[src/rtl/sprite_compositor_pkg.sv]
// Shared types and raster constants for the sprite compositor.
// Types are used by sprite_hit_unit and the sprite_compositor top.
package sprite_compositor_pkg;

    localparam int H_VISIBLE_AREA = 224;
    localparam int V_VISIBLE_AREA = 288;

    localparam int POS_W = 9;
    localparam int RGB_W = 12;

    typedef logic [RGB_W-1:0] rgb12_t;
    typedef logic [POS_W-1:0] sprite_pos_t;

    localparam rgb12_t SPRITE_TRANSPARENT = 12'h000;

    function automatic logic is_opaque(input rgb12_t colour);
        return colour != SPRITE_TRANSPARENT;
    endfunction

endpackage

[src/rtl/sprite_compositor_hit_unit.sv]
// One sprite channel: frame-latched position/colour/enable plus the stage-1 hit flop.
// Bounds are compared in 10 bits so sprites at the right/bottom edge clip instead of wrapping.
module sprite_hit_unit
    import sprite_compositor_pkg::*;
#(
    parameter int SPRITE_W = 8,
    parameter int SPRITE_H = 8,
    parameter int SX_W     = 8,
    parameter int SY_W     = 9
) (
    input  logic             clk_i,
    input  logic             rst_i,
    input  logic             frame_stb_i,
    input  logic [POS_W-1:0] x_i,
    input  logic [POS_W-1:0] y_i,
    input  logic [RGB_W-1:0] rgb_i,
    input  logic             en_i,
    input  logic [SX_W-1:0]  sx_i,
    input  logic [SY_W-1:0]  sy_i,
    output logic             hit_o,
    output logic [RGB_W-1:0] rgb_o
);

    sprite_pos_t posX_q;
    sprite_pos_t posY_q;
    rgb12_t      colour_q;
    logic        enable_q;
    logic        hit_q;
    logic        hit_d;

    logic [9:0]  beamX;
    logic [9:0]  beamY;
    logic [9:0]  rightEdge;
    logic [9:0]  bottomEdge;

    // Shadow values become active only on the frame strobe, so mid-frame moves never tear.
    always_ff @(posedge clk_i) begin
        if (rst_i) begin
            posX_q   <= '0;
            posY_q   <= '0;
            colour_q <= '0;
            enable_q <= 1'b0;
            hit_q    <= 1'b0;
        end else begin
            if (frame_stb_i) begin
                posX_q   <= x_i;
                posY_q   <= y_i;
                colour_q <= rgb_i;
                enable_q <= en_i;
            end
            hit_q <= hit_d;
        end
    end

    always_comb begin
        beamX      = 10'(sx_i);
        beamY      = 10'(sy_i);
        rightEdge  = {1'b0, posX_q} + 10'(SPRITE_W);
        bottomEdge = {1'b0, posY_q} + 10'(SPRITE_H);
        hit_d      = enable_q
                     && (beamX >= {1'b0, posX_q}) && (beamX < rightEdge)
                     && (beamY >= {1'b0, posY_q}) && (beamY < bottomEdge);
    end

    assign hit_o = hit_q;
    assign rgb_o = colour_q;

endmodule

[src/rtl/sprite_compositor.sv]
// N-channel sprite/background mixer: fixed priority (channel 0 highest), 12'h000 transparent, 2-cycle latency.
// Define SPRITE_COMPOSITOR_COLLISION_EN to build the per-frame player collision reporter.
module sprite_compositor
    import sprite_compositor_pkg::*;
#(
    parameter int N_SPRITES    = 5,
    parameter int SPRITE_W     = 8,
    parameter int SPRITE_H     = 8,
    parameter int H_MAP_WIDTH  = H_VISIBLE_AREA,
    parameter int V_MAP_HEIGHT = V_VISIBLE_AREA
) (
    input  logic                            vga_pix_clk,
    input  logic                            rst,
    input  logic                            frame_stb,
    input  logic                            display_enabled,
    input  logic [$clog2(H_MAP_WIDTH)-1:0]  sx,
    input  logic [$clog2(V_MAP_HEIGHT)-1:0] sy,
    input  logic [11:0]                     map_rgb,
    input  logic [N_SPRITES*9-1:0]          spr_x,
    input  logic [N_SPRITES*9-1:0]          spr_y,
    input  logic [N_SPRITES*12-1:0]         spr_rgb,
    input  logic [N_SPRITES-1:0]            spr_en,
    output logic [3:0]                      R,
    output logic [3:0]                      G,
    output logic [3:0]                      B,
    output logic                            collision_stb,
    output logic [N_SPRITES-2:0]            collision_mask
);

    localparam int SX_W = $clog2(H_MAP_WIDTH);
    localparam int SY_W = $clog2(V_MAP_HEIGHT);

    logic [N_SPRITES-1:0] hit;
    rgb12_t               activeRgb [N_SPRITES];
    logic                 displayEn_q;
    rgb12_t               pixel_q;
    rgb12_t               pixel_d;

    for (genvar g = 0; g < N_SPRITES; g++) begin : g_channel
        sprite_hit_unit #(
            .SPRITE_W (SPRITE_W),
            .SPRITE_H (SPRITE_H),
            .SX_W     (SX_W),
            .SY_W     (SY_W)
        ) u_hit (
            .clk_i       (vga_pix_clk),
            .rst_i       (rst),
            .frame_stb_i (frame_stb),
            .x_i         (spr_x[g*POS_W +: POS_W]),
            .y_i         (spr_y[g*POS_W +: POS_W]),
            .rgb_i       (spr_rgb[g*RGB_W +: RGB_W]),
            .en_i        (spr_en[g]),
            .sx_i        (sx),
            .sy_i        (sy),
            .hit_o       (hit[g]),
            .rgb_o       (activeRgb[g])
        );
    end

    // Walk from lowest to highest priority so the lowest opaque hit index overwrites the rest.
    always_comb begin
        pixel_d = map_rgb;
        for (int i = N_SPRITES - 1; i >= 0; i--) begin
            if (hit[i] && is_opaque(activeRgb[i])) begin
                pixel_d = activeRgb[i];
            end
        end
        if (!displayEn_q) begin
            pixel_d = '0;
        end
    end

    always_ff @(posedge vga_pix_clk) begin
        if (rst) begin
            displayEn_q <= 1'b0;
            pixel_q     <= '0;
        end else begin
            displayEn_q <= display_enabled;
            pixel_q     <= pixel_d;
        end
    end

    assign R = pixel_q[11:8];
    assign G = pixel_q[7:4];
    assign B = pixel_q[3:0];

`ifdef SPRITE_COMPOSITOR_COLLISION_EN
    logic [N_SPRITES-2:0] collTerm;
    logic [N_SPRITES-2:0] collMerged;
    logic [N_SPRITES-2:0] collAcc_q;
    logic [N_SPRITES-2:0] collAcc_d;
    logic [N_SPRITES-2:0] collMask_q;
    logic [N_SPRITES-2:0] collMask_d;
    logic                 collStb_q;
    logic                 collStb_d;

    // The strobe cycle's own overlap is folded in, so a hit on the last visible pixel is not lost.
    always_comb begin
        collTerm   = hit[N_SPRITES-1:1] & {(N_SPRITES-1){hit[0] & displayEn_q}};
        collMerged = collAcc_q | collTerm;
        collAcc_d  = collMerged;
        collMask_d = collMask_q;
        collStb_d  = 1'b0;
        if (frame_stb) begin
            collMask_d = collMerged;
            collStb_d  = |collMerged;
            collAcc_d  = '0;
        end
    end

    always_ff @(posedge vga_pix_clk) begin
        if (rst) begin
            collAcc_q  <= '0;
            collMask_q <= '0;
            collStb_q  <= 1'b0;
        end else begin
            collAcc_q  <= collAcc_d;
            collMask_q <= collMask_d;
            collStb_q  <= collStb_d;
        end
    end

    assign collision_stb  = collStb_q;
    assign collision_mask = collMask_q;
`else
    assign collision_stb  = 1'b0;
    assign collision_mask = '0;
`endif

endmodule

[config.mk]
export PLATFORM = ihp-sg13g2
export DESIGN_NAME = sprite_compositor
export DESIGN_NICKNAME = d
export VERILOG_FILES = /design/src/rtl/sprite_compositor_pkg.sv /design/src/rtl/sprite_compositor_hit_unit.sv /design/src/rtl/sprite_compositor.sv
export SDC_FILE = /design/constraint.sdc
export NUM_CORES = 1
export LEC_CHECK = 0
export ABC_CLOCK_PERIOD_IN_PS = 3150
export BUFFER_PORTS_ARGS = -buffer_cell sg13g2_buf_2
export CAP_MARGIN = 25
export CELL_PAD_IN_SITES_DETAIL_PLACEMENT = 1
export CELL_PAD_IN_SITES_GLOBAL_PLACEMENT = 2
export CORE_MARGIN = 24
export CORE_UTILIZATION = 39
export DETAILED_ROUTE_END_ITERATION = 10
export GPL_TIMING_DRIVEN = 0
export PLACE_DENSITY_LB_ADDON = 0.1
export SYNTH_ARGS = -nofsm -noshare
export SYNTH_HDL_FRONTEND = slang
export SYNTH_SLANG_ARGS = --single-unit
[constraint.sdc]
create_clock -name vga_pix_clk -period 3.15 [get_ports vga_pix_clk]
set_input_delay 0.4725 -clock vga_pix_clk [delete_from_list [all_inputs] [get_ports vga_pix_clk]]
set_output_delay 0.4725 -clock vga_pix_clk [all_outputs]
set_load 0.03 [all_outputs]
=== Yosys cells after proc, flatten, opt, wreduce, memory -nomap -nowiden ===
Index checks and enable logic that the tools add are counted.

* Bits in latches: 0
* RAM bits: 0
* Logic and storage cells: 94
* Flip-flop bits (word level): 173
* Memory bits (read-only): 0
* Input bits: 188
* Output and inout bits: 17
* Memories: 0

* Shift operators: 0
* Multipliers: 0
* $lt $le $gt $ge: 20
* Reductions and logical operators: 31
* Div/mod/pow operators: 0
* Equal/unequal tests: 0
* Add/subtract/negate cells: 10
* Multiplexer cells: 5
* Bitwise logic cells: 1

{| class="wikitable"
|+ Operator list
! kind !! count
|-
| 9-bit by 4-bit adder with 10-bit output, second input constant || 10
|-
| 12-bit two-way mux || 5
|-
| 12-bit nonzero test || 5
|-
| 8-bit by 10-bit < comparator with 1-bit output || 5
|-
| 9-bit by 10-bit < comparator with 1-bit output || 5
|-
| 8-bit by 9-bit >= comparator with 1-bit output || 5
|-
| 9-bit >= comparator || 5
|-
| 1-bit logical AND || 25
|-
| 2-bit OR reduction || 1
|-
| 1-bit inverter || 1
|}

=== Logic depth before layout (Yosys ltp) ===
Gate-level depths: netlist (run 1).

* Word-level depth: 7
* Depth in mapped cells: 9
* Gate-level depth less buffers: 7

=== By module ===
A second synthesis (run 1) with hierarchy kept.

* Cells, all modules: 1508
* Area, all modules: 20887.1 um^2

{| class="wikitable"
|+ Modules (own cells, without submodules)
! module !! area an instance (um^2) !! instances !! cells each !! seq. area each (um^2)
|-
| sprite_hit_unit || 3741.3 || 5 || 269 || 1567.6
|-
| sprite_compositor || 2180.7 || 1 || 163 || 636.9
|}

=== Worst setup path after synthesis (run 1) ===
Ideal clock, no wire load.

* Path kind: input-to-reg
* From: in sx[2]
* To: reg g_channel[4].u_hit.hit_q
* Setup slack: 1.675 ns
* Arrival: 1.355 ns
* Stages: 8
* Cells stage by stage: buf_2 -> inv_2 -> a221oi_1 -> a21oi_1 -> a221oi_1 -> or4_1 -> a221oi_1 -> and4_1

* Longest elaborated chain between the ends: 5
* Elaborated cells between the ends (all ways): 6
* Classes of those cells: order compare: 2; reduce/logical: 4

{| class="wikitable"
|+ RTL lines
! what !! line !! RTL
|-
| from (decl) || sprite_compositor.sv:16 || <nowiki>input logic [$clog2(H_MAP_WIDTH)-1:0] sx,</nowiki>
|-
| 8-bit by 9-bit >= comparator with 1-bit output || sprite_compositor_hit_unit.sv:61 || <nowiki>&& (beamX >= {1'b0, posX_q}) && (beamX < rightEdge)</nowiki>
|-
| 1-bit logical AND || sprite_compositor_hit_unit.sv:61 ||
|-
| 1-bit logical AND (*) || sprite_compositor_hit_unit.sv:61 ||
|-
| 1-bit logical AND (*) (2 in series) || sprite_compositor_hit_unit.sv:62 || <nowiki>&& (beamY >= {1'b0, posY_q}) && (beamY < bottomEdge);</nowiki>
|-
| to (signal assigned) || sprite_compositor_hit_unit.sv:51 || <nowiki>hit_q <= hit_d;</nowiki>
|-
| to (decl) || sprite_compositor_hit_unit.sv:28 || <nowiki>logic hit_q;</nowiki>
|}

Mark *: on every way between the ends. The rest lies on a longest branch, timed or not.
A chain may end at the register's enable or synchronous reset.

=== Worst setup path after layout (run 1) ===
* From: in sx[4]
* To: reg g_channel[0].u_hit.hit_q

* Longest elaborated chain between the ends: 5
* Elaborated cells between the ends (all ways): 6
* Classes of those cells: order compare: 2; reduce/logical: 4

{| class="wikitable"
|+ RTL lines
! what !! line
|-
| 8-bit by 9-bit >= comparator with 1-bit output || sprite_compositor_hit_unit.sv:61
|-
| 1-bit logical AND || sprite_compositor_hit_unit.sv:61
|-
| 1-bit logical AND (*) || sprite_compositor_hit_unit.sv:61
|-
| 1-bit logical AND (*) (2 in series) || sprite_compositor_hit_unit.sv:62
|-
| to (signal assigned) || sprite_compositor_hit_unit.sv:51
|-
| to (decl) || sprite_compositor_hit_unit.sv:28
|}

Marks and branches as above.

==> impl_metrics.env, run 1 <==
export IMPL_diodes=0
export IMPL_wire_per_inst_um=31.5
export IMPL_portBuffers=187
export IMPL_drive_gt1_frac=0.141
export IMPL_cp_required_ns=3.32
export IMPL_synth_avg_cell_area_um2=13.7
export IMPL_cts_tree="built"
export IMPL_synth_top_cell_by_area="dfrbpq_1"
export IMPL_clk_pin_slew_ns=0.03
export IMPL_dp_slack_ns=1.07
export IMPL_cts_resized=0
export IMPL_setup_viol=0
export IMPL_io_pins=205
export IMPL_cts_sinks=173
export IMPL_antenna_found_initial=0
export IMPL_area_delta_synth_final_pct=26.0
export IMPL_endpoint_kind="flip-flop"
export IMPL_wl_metal3_um=26100
export IMPL_grt_usage=0.107
export IMPL_min_path_type="primary input to flip-flop"
export IMPL_fillers=3676
export IMPL_critPathKind="primary input to flip-flop"
export IMPL_fmax_ghz=0.581
export IMPL_grt_start_max_net_pins=17
export IMPL_drt_antenna_violating_nets=0
export IMPL_instances_no_fill=1979
export IMPL_metal2Wirelength_um=34500
export IMPL_htreeDepth=5
export IMPL_netlist_area_leader_share=0.423
export IMPL_yosys_warnings=1
export IMPL_layout_min_cycle_time_ns=1.72
export IMPL_die_area_um2=75400
export IMPL_grt_pass1_vias=12300
export IMPL_root_buffer="buf_8"
export IMPL_insertion_delay_ns=0.38
export IMPL_grt_pass1_wl_um=92200
export IMPL_placed_cells=1917
export IMPL_ys_seq_area_frac=0.423
export IMPL_syn_area_um2=20000
export IMPL_die_width_um=275
export IMPL_layout_setup_ws_ns=1.43
export IMPL_clock_path_buffers=3
export IMPL_finalCritPeriodShare=0.547
export IMPL_row_count=59
export IMPL_syn_inst=1462
export IMPL_critical_path_max_fanout=8
export IMPL_initial_utilization=0.396
export IMPL_dpl_hpwl_um=51400
export IMPL_core_um2=50500
export IMPL_skew_ns=0.00977
export IMPL_fin_nets=2156
export IMPL_grt_overflow=0
export IMPL_power_density_nw_per_um2=242
export IMPL_setup_tns_ns=0
export IMPL_startpoint_type="primary input"
export IMPL_cts_buffers=49
export IMPL_maxCapViolCount=0
export IMPL_cts_hold_buf=0
export IMPL_status="finished with violations"
export IMPL_final_max_slew_violation_count=0
export IMPL_drcViolationCount=0
export IMPL_hold_viol_final=0
export IMPL_slew_headroom=0.877
export IMPL_p_leak_nw=1510
export IMPL_synth_area_leaders="dfrbpq_1, a21oi_1, nand2b_1"
export IMPL_ys_ff_latch=173
export IMPL_viasPerCell=5.85
export IMPL_worst_pin_slew_ns=0.309
export IMPL_cts_setup_buffers=0
export IMPL_peakVddDrop_uv=6770
export IMPL_gp_congestion=0.533
export IMPL_synth_cell_types=34
export IMPL_fanout_violations=1
export IMPL_metal4_wirelength_um=1820
export IMPL_grt_setup_unrepaired="no"
export IMPL_dr_total_vias=11600
export IMPL_die_h_um=275
export IMPL_drt_iter0_drc=595
export IMPL_drtPass1Iterations=4
export IMPL_worstPathArrival_ns=1.89
export IMPL_nWellTaps=0
export IMPL_routed_wl_um=62400
export IMPL_violations="max-fanout violations"
[critical path, cell delays in order]
cell      delay, ns
buf_2          0.07
buf_2          0.10
buf_1          0.15
buf_2          0.14
buf_1          0.17
nand2b_1       0.07
a21oi_1        0.07
o21ai_1        0.09
nor2b_1        0.11
a21o_1         0.11
nand4_1        0.11
a221oi_1       0.23
[report_power, final]
part / internal, mW / switching [mW]
clock: 1.52 / 0.809
sequential: 3.10 / 0.0491
combinational: 0.271 / 0.371
[flip-flops by register name, indices dropped and copies added (netlist names)]
name,cells
g_channel.u_hit.enable_q,5
g_channel.u_hit.posX_q,45
g_channel.u_hit.hit_o,5
displayEn_q,1
g_channel.u_hit.rgb_o,60
g_channel.u_hit.posY_q,45
pixel_q,12
[kinds of logic (layout without fill, tap and decap cells)]
logic type | count (synthesis) | count (layout) | synth area share
simple gates | 698 | 698 | 0.298
compound gates | 395 | 395 | 0.191
buf+inv | 175 | 516 | 0.0716
flops | 173 | 173 | 0.423
xor+xnor | 10 | 10 | 0.00725
mux | 9 | 9 | 0.00815
other cells | 2 | 178 | 0.000725
[cell usage in the layout (no fill, tap or decap)]
cell type  instances
a21oi_1          228
nand2_1          222
nand2b_1         220
buf_2            214
buf_1            187
dfrbpq_1         173
tiehi            173
o21ai_1          107
nor2_1            59
inv_1             51
nor2b_1           51
buf_8             41
nand3_1           41
a221oi_1          33
nor4_1            23
nor3_1            22
and2_1            21
a22oi_1           18
buf_16            17
nand4_1           15
mux2_1             9
a21o_1             9
or2_1              5
xnor2_1            5
nand3b_1           5
xor2_1             5
or3_1              5
tielo              5
inv_2              4
or4_1              3
and4_1             3
and3_1             2
buf_4              2
nor2_2             1
[final timing paths]
check,start,to,slack [ns],depth (start not counted)
worst min-delay path,display_enabled,displayEn_q,0.25,2
worst min register to register,g_channel[1].u_hit.posX_q[0],g_channel[1].u_hit.posX_q[0],0.31,2
worst max register to register,g_channel[0].u_hit.posY_q[6],g_channel[0].u_hit.hit_o,1.55,9
worst max-delay path,sx[4],g_channel[0].u_hit.hit_o,1.43,12
[cells in the mapped netlist (all sizes together)]
cell type  instances
nor2b             51
or3                5
nor4              23
tiehi              1
xnor2              5
nor3              22
a221oi            33
nor2              60
buf              133
nand3             41
nand2            222
a22oi             18
xor2               5
nand4             15
o21ai            107
and2              21
tielo              1
inv               42
nand2b           220
dfrbpq           173
and4               3
nand3b             5
or4                3
or2                5
mux2               9
a21o               9
a21oi            228
and3               2
[cell type report]
type / count / area [um^2] / area share
clock buffer: 49 / 1500 / 0.0596
tie: 178 / 1290 / 0.0512
multi-input combinational: 1112 / 10100 / 0.400
timing repair buffer: 279 / 2360 / 0.0936
clock inverter: 13 / 70.8 / 0.00280
inverter: 42 / 236 / 0.00934
buffer: 133 / 1200 / 0.0474
sequential: 173 / 8480 / 0.336
[stage by stage]
stage	hold slack [ns]	utilization	area [um^2]	total power, mW
6_report	0.255	0.500	25200	6.12
5_1_grt	0.221	0.500	25200	6.30
2_1_floorplan	0.281	-	21300	3.54
3_5_place_dp	0.300	0.468	23700	3.81
4_1_cts	0.229	0.500	25200	6.12
3_3_place_gp	0.294	0.455	23000	3.76
[per-layer routing]
layer,share of wire,GRT usage
Metal5,0,0
Metal2,0.55,0.280
Metal4,0.029,0.00130
Metal3,0.42,0.159
(Power assumes the default switching activity.)
==> run 2, diff against run 1 <==
--- a/config.mk
+++ b/config.mk
@@ -5,13 +5,14 @@
 export SDC_FILE = /design/constraint.sdc
 export NUM_CORES = 1
 export LEC_CHECK = 0
-export ABC_CLOCK_PERIOD_IN_PS = 3150
+export ABC_AREA = 1
+export ABC_CLOCK_PERIOD_IN_PS = 1700
 export BUFFER_PORTS_ARGS = -buffer_cell sg13g2_buf_2
 export CAP_MARGIN = 25
 export CELL_PAD_IN_SITES_DETAIL_PLACEMENT = 1
 export CELL_PAD_IN_SITES_GLOBAL_PLACEMENT = 2
 export CORE_MARGIN = 24
-export CORE_UTILIZATION = 39
+export CORE_UTILIZATION = 35
 export DETAILED_ROUTE_END_ITERATION = 10
 export GPL_TIMING_DRIVEN = 0
 export PLACE_DENSITY_LB_ADDON = 0.1
==> constraint.sdc (replaced) <==
create_clock -name vga_pix_clk -period 1.7 [get_ports vga_pix_clk]
set_input_delay 0.255 -clock vga_pix_clk [delete_from_list [all_inputs] [get_ports vga_pix_clk]]
set_output_delay 0.255 -clock vga_pix_clk [all_outputs]
set_load 0.03 [all_outputs]
==> impl_metrics.env, run 2 <==
export IMPL_drt_antenna_violating_nets=0
export IMPL_hold_depth=3
export IMPL_synth_avg_cell_area_um2=13.4
export IMPL_grt_start_max_net_pins=17
export IMPL_mostFrequentLayoutCells="a21oi_1, buf_2, nand2_1"
export IMPL_cts_buffers=49
export IMPL_fillers=3925
export IMPL_instances_no_fill=1904
export IMPL_synth_top_cell_by_area="dfrbpq_1"
export IMPL_area_delta_synth_final_pct=27.4
export IMPL_synth_commonest_cells="a21oi_1, nand2_1, o21ai_1"
export IMPL_multi_input_area_um2=8370
export IMPL_muxShareOfSynthArea=0
export IMPL_pwr_share_clk=0.377
export IMPL_hold_viol_final=0
export IMPL_fmax_ghz=0.651
export IMPL_grt_pass1_vias=11600
export IMPL_insertion_delay_ns=0.38
export IMPL_hold_end="g_channel[0].u_hit.rgb_o[9]"
export IMPL_endpoint_kind="flip-flop"
export IMPL_drive_gt1_frac=0.170
export IMPL_wire_per_inst_um=31.4
export IMPL_placed_cells=1841
export IMPL_synth_comb_area_leader="compound AO/OA/AOI/OAI gates"
export IMPL_cts_setup_buffers=0
export IMPL_skew_ns=0.0103
export IMPL_rr_worst_depth=9
export IMPL_slew_headroom=0.874
export IMPL_worstPathArrival_ns=1.78
export IMPL_min_path_type="primary input to flip-flop"
export IMPL_p_leak_nw=1710
export IMPL_drcViolationCount=0
export IMPL_netlist_area_leader_share=0.452
export IMPL_grt_pass1_wl_um=87100
export IMPL_power_frac_comb=0.106
export IMPL_synth_most_common_cell="a21oi_1"
export IMPL_cts_sinks=173
export IMPL_antenna_found_initial=0
export IMPL_grt_setup_unrepaired="no"
export IMPL_clk_pin_slew_ns=0.03
export IMPL_synth_compound_gate_area_share=0.244
export IMPL_die_width_um=280
export IMPL_min_delay_start="spr_rgb[9]"
export IMPL_nWellTaps=0
export IMPL_synthXorXnorAreaFrac=0.0201
export IMPL_maxCapViolCount=0
export IMPL_cp_required_ns=1.94
export IMPL_fin_nets=2081
export IMPL_io_pins=205
export IMPL_die_area_um2=78100
export IMPL_gp_congestion=0.516
export IMPL_reg2reg_slack_ns=0.16
export IMPL_seqPwrFrac=0.516
export IMPL_switching_share=0.208
export IMPL_diodes=0
export IMPL_clock_path_buffers=3
export IMPL_dr_total_vias=10600
export IMPL_violations="max-fanout violations"
export IMPL_portBuffers=191
export IMPL_synth_cell_types=33
export IMPL_final_max_slew_violation_count=0
export IMPL_status="finished with violations"
export IMPL_grt_usage=0.100
export IMPL_viasPerCell=5.59
export IMPL_ys_ff_latch=173
export IMPL_drtPass1Iterations=4
export IMPL_row_count=60
export IMPL_ys_seq_area_frac=0.452
export IMPL_setup_tns_ns=0
export IMPL_intPower_mw=9.04
export IMPL_synth_area_leaders="dfrbpq_1, a21oi_1, o21ai_1"
export IMPL_layout_min_cycle_time_ns=1.54
export IMPL_routed_wl_um=59900
export IMPL_critPathKind="flip-flop to flip-flop"
export IMPL_finalCritPeriodShare=0.903
export IMPL_grt_overflow=0
export IMPL_htreeDepth=5
export IMPL_power_density_nw_per_um2=477
export IMPL_die_h_um=280
export IMPL_power_switching_mw=2.37
export IMPL_syn_area_um2=18800
export IMPL_yosys_area_share_simple=0.182
export IMPL_worst_pin_slew_ns=0.317
export IMPL_cts_tree="built"
export IMPL_synth_main_ff_cell="dfrbpq_1"
export IMPL_final_common_cell="a21oi_1"
export IMPL_peakVddDrop_uv=12300
export IMPL_drt_iter0_drc=490
export IMPL_core_um2=52500
export IMPL_initial_utilization=0.358
export IMPL_root_buffer="buf_8"
export IMPL_fanout_violations=1
export IMPL_seq_area_um2=8480
export IMPL_syn_inst=1400
export IMPL_setup_viol=0
export IMPL_critical_path_max_fanout=8
export IMPL_startpoint_type="flip-flop"
export IMPL_r2r_end="pixel_q[7]"
export IMPL_timing_rr_start="g_channel[0].u_hit.rgb_o[8]"
export IMPL_dpl_hpwl_um=49800
export IMPL_largest_reg_flops=60
export IMPL_yosys_warnings=1
==> run 2: logic make-up after synthesis <==
group / count (synthesis)
AO/OA/AOI/OAI: 489
XOR/XNOR: 26
flip-flops: 173
other: 2
buffers and inverters: 284
AND/OR/NAND/NOR: 426
==> run 2: what timing repair did <==
item / CTS / global route
hold buffers: 0 / 1
endpoints found under the hold margin: 0 / 1
resized for setup: 0 / 2
setup endpoints to repair: 0 / 4
==> run 2: metrics by stage <==
step	power [mW]	hold slack (ns)	util	setup WS [ns]	area (um^2)
floorplan	6.61	0.273	-	0.638	20000
finish	11.4	0.0453	0.456	0.164	23900
global placement	7.06	0.286	0.415	0.267	21800
detailed placement	7.14	0.290	0.425	-0.0596	22300
global route	11.8	0.00227	0.456	0.0473	23900
CTS	11.5	0.00589	0.455	0.0878	23900
==> run 2: worst max path at each step <==
stage | startpoint | to | slack (ns) | depth (start not counted)
5_1_grt | g_channel[3].u_hit.rgb_o[3] | pixel_q[6] | 0.05 | 11
4_1_cts | g_channel[3].u_hit.rgb_o[5] | pixel_q[6] | 0.09 | 11
6_report | g_channel[0].u_hit.rgb_o[8] | pixel_q[7] | 0.16 | 9
3_3_place_gp | rst | g_channel[2].u_hit.rgb_o[0] | 0.27 | 6
3_5_place_dp | rst | g_channel[2].u_hit.posY_q[7] | -0.06 | 8
2_1_floorplan | g_channel[3].u_hit.posY_q[3] | g_channel[3].u_hit.hit_o | 0.64 | 11
==> run 2: final cells by class <==
cell class              instances  area share
clock buffers                  49      0.0629
repair buffers                266      0.0958
inverters                     196      0.0455
clock inverters                13     0.00296
tie cells                     178      0.0540
flip-flops and latches        173       0.355
plain buffers                  88      0.0342
multi-input cells             941       0.350
==> run 2: power by group through the flow <==
| stage | registers, mW | clock network, mW | logic (mW) |
|---|---|---|---|
| 2_1_floorplan | 5.91 | 0 | 0.702 |
| 3_3_place_gp | 5.93 | 0 | 1.13 |
| 3_5_place_dp | 5.94 | 0 | 1.20 |
| 4_1_cts | 5.89 | 4.35 | 1.21 |
| 5_1_grt | 5.91 | 4.56 | 1.37 |
| 6_report | 5.89 | 4.31 | 1.21 |
==> run 2: metal layers <==
layer	wire (um)	GRT usage	vias to the layer above
Metal1	-	-	5583
Metal4	1230	0.00138	4
Metal3	26100	0.159	135
Metal5	30	0	-
Metal2	32500	0.250	4914
==> run 2: worst max-delay path, stage by stage, from the launching register on <==
cell	delay, ns
dfrbpq_1	0.20
nor4_1	0.22
nand3_1	0.13
nand2_1	0.05
buf_2	0.08
buf_1	0.16
buf_2	0.13
buf_1	0.19
o21ai_1	0.14
a21oi_1	0.10
==> run 3, diff against run 2 <==
--- a/config.mk
+++ b/config.mk
@@ -6,7 +6,7 @@
 export NUM_CORES = 1
 export LEC_CHECK = 0
 export ABC_AREA = 1
-export ABC_CLOCK_PERIOD_IN_PS = 1700
+export ABC_CLOCK_PERIOD_IN_PS = 1500
 export BUFFER_PORTS_ARGS = -buffer_cell sg13g2_buf_2
 export CAP_MARGIN = 25
 export CELL_PAD_IN_SITES_DETAIL_PLACEMENT = 1
==> constraint.sdc (replaced) <==
create_clock -name vga_pix_clk -period 1.5 [get_ports vga_pix_clk]
set_input_delay 0.225 -clock vga_pix_clk [delete_from_list [all_inputs] [get_ports vga_pix_clk]]
set_output_delay 0.225 -clock vga_pix_clk [all_outputs]
set_load 0.03 [all_outputs]
==> impl_metrics.env, run 3 (same netlist as run 2, synthesis figures left out) <==
export IMPL_status="finished with violations"
export IMPL_violations="max-fanout violations"
export IMPL_cp_required_ns=1.74
export IMPL_power_density_nw_per_um2=532
export IMPL_stdcell_area_um2=24400
export IMPL_cts_sinks=173
export IMPL_nWellTaps=0
export IMPL_diodes=0
export IMPL_insertion_delay_ns=0.38
export IMPL_die_area_um2=78100
export IMPL_drcViolationCount=0
export IMPL_grt_start_max_net_pins=17
export IMPL_dpl_hpwl_um=49800
export IMPL_drtPass1Iterations=4
export IMPL_mostFrequentLayoutCells="buf_2, a21oi_1, nand2_1"
export IMPL_cts_tree="built"
export IMPL_slew_headroom=0.870
export IMPL_startpoint_type="flip-flop"
export IMPL_dr_total_vias=10700
export IMPL_worstPathArrival_ns=1.65
export IMPL_fmax_ghz=0.712
export IMPL_area_delta_synth_final_pct=30.3
export IMPL_grt_usage=0.101
export IMPL_fin_nets=2108
export IMPL_drt_iter0_drc=519
export IMPL_gp_congestion=0.516
export IMPL_viasPerCell=5.56
export IMPL_setup_viol=0
export IMPL_grt_overflow=0
export IMPL_endpoint_kind="flip-flop"
export IMPL_routed_wl_um=60200
export IMPL_layout_min_cycle_time_ns=1.40
export IMPL_drive_gt1_frac=0.179
export IMPL_peakVddDrop_uv=13900
export IMPL_grt_pass1_vias=11600
export IMPL_grt_pass1_wl_um=87500
export IMPL_p_leak_nw=1690
export IMPL_placedInstanceArea_um2=22300
export IMPL_worst_pin_slew_ns=0.327
export IMPL_die_h_um=280
export IMPL_wire_per_inst_um=31.2
export IMPL_grt_busiest_layer="Metal2"
export IMPL_io_pins=205
export IMPL_seq_area_um2=8480
export IMPL_maxCapViolCount=0
export IMPL_final_max_slew_violation_count=0
export IMPL_hold_viol_final=0
export IMPL_skew_ns=0.0107
export IMPL_use_metal2=0.252
export IMPL_portBuffers=191
export IMPL_instances_no_fill=1931
export IMPL_placed_cells=1841
export IMPL_htreeDepth=5
export IMPL_row_count=60
export IMPL_min_path_type="primary input to flip-flop"
export IMPL_antenna_found_initial=0
export IMPL_initial_utilization=0.358
export IMPL_critical_path_max_fanout=8
export IMPL_largest_reg_flops=60
export IMPL_root_buffer="buf_8"
export IMPL_die_width_um=280
export IMPL_drt_antenna_violating_nets=0
export IMPL_clk_pin_slew_ns=0.03
export IMPL_clock_path_buffers=3
export IMPL_core_um2=52500
export IMPL_fillers=3900
export IMPL_finalCritPeriodShare=0.936
export IMPL_multi_input_area_um2=8460
export IMPL_fanout_violations=1
export IMPL_cts_buffers=49
export IMPL_use_metal3=0.159
export IMPL_final_common_cell="buf_2"
export IMPL_grt_use_metal4=0.00138
export IMPL_critPathKind="flip-flop to flip-flop"
[run 3: routing by layer]
layer / wire (um) / vias to the layer above
Metal3: 26200 / 145
Metal4: 1390 / 4
Metal2: 32500 / 4952
Metal1: - / 5641
Metal5: 30 / -
[run 3: where the power goes]
group | switching, mW | internal, mW
sequential | 0.126 | 6.55
combinational | 0.887 | 0.535
clock | 1.69 | 3.19
[run 3: path summary, 6_finish.rpt]
path                            cells after the start                         start  slack [ns]                      endpoint
worst max register to register                      9   g_channel[0].u_hit.rgb_o[8]         0.1                    pixel_q[7]
worst min register to register                      2  g_channel[2].u_hit.posX_q[0]        0.30  g_channel[2].u_hit.posX_q[0]
worst max-delay path                                9   g_channel[0].u_hit.rgb_o[8]         0.1                    pixel_q[7]
worst min-delay path                                3                      spr_y[1]        0.02  g_channel[0].u_hit.posY_q[1]
[run 3: critical path, cell delays in order, from the launching register on]
cell and delay (ns):
dfrbpq_1 0.20, nor4_1 0.22, nand3_1 0.13, nand2_1 0.05, buf_2 0.08, buf_2 0.12
buf_2 0.11, buf_2 0.14, o21ai_1 0.12, a21oi_1 0.10
[run 3: area by class of cell]
cell class,count,share of cell area
repair buffers,293,0.112
tie cells,178,0.0529
clock inverters,13,0.00290
inverters,196,0.0445
multi-input cells,941,0.346
flip-flops and latches,173,0.347
clock buffers,49,0.0615
plain buffers,88,0.0334
[run 3: what timing repair did]
item | 4_1_cts | 5_1_grt
endpoints found under the setup margin | 7 | 10
endpoints found under the hold margin | 23 | 2
hold buffers | 23 | 2
gates resized for setup | 5 | 23
cloned | 0 | 0
pin swaps | 1 | 7
setup buffers | 0 | 3
[run 3: per-stage QoR]
step	hold WS (ns)	TNS, ns	worst slack, ns	util	power (mW)
3_3_place_gp	0.286	0	0.0974	0.415	8.00
3_5_place_dp	0.290	-9.25	-0.230	0.425	8.09
5_1_grt	0.000624	-0.00359	-0.00359	0.466	13.5
6_report	0.0195	0	0.0960	0.466	13.0
4_1_cts	0.000407	0	0.00176	0.463	13.0
2_1_floorplan	0.273	0	0.438	-	7.49
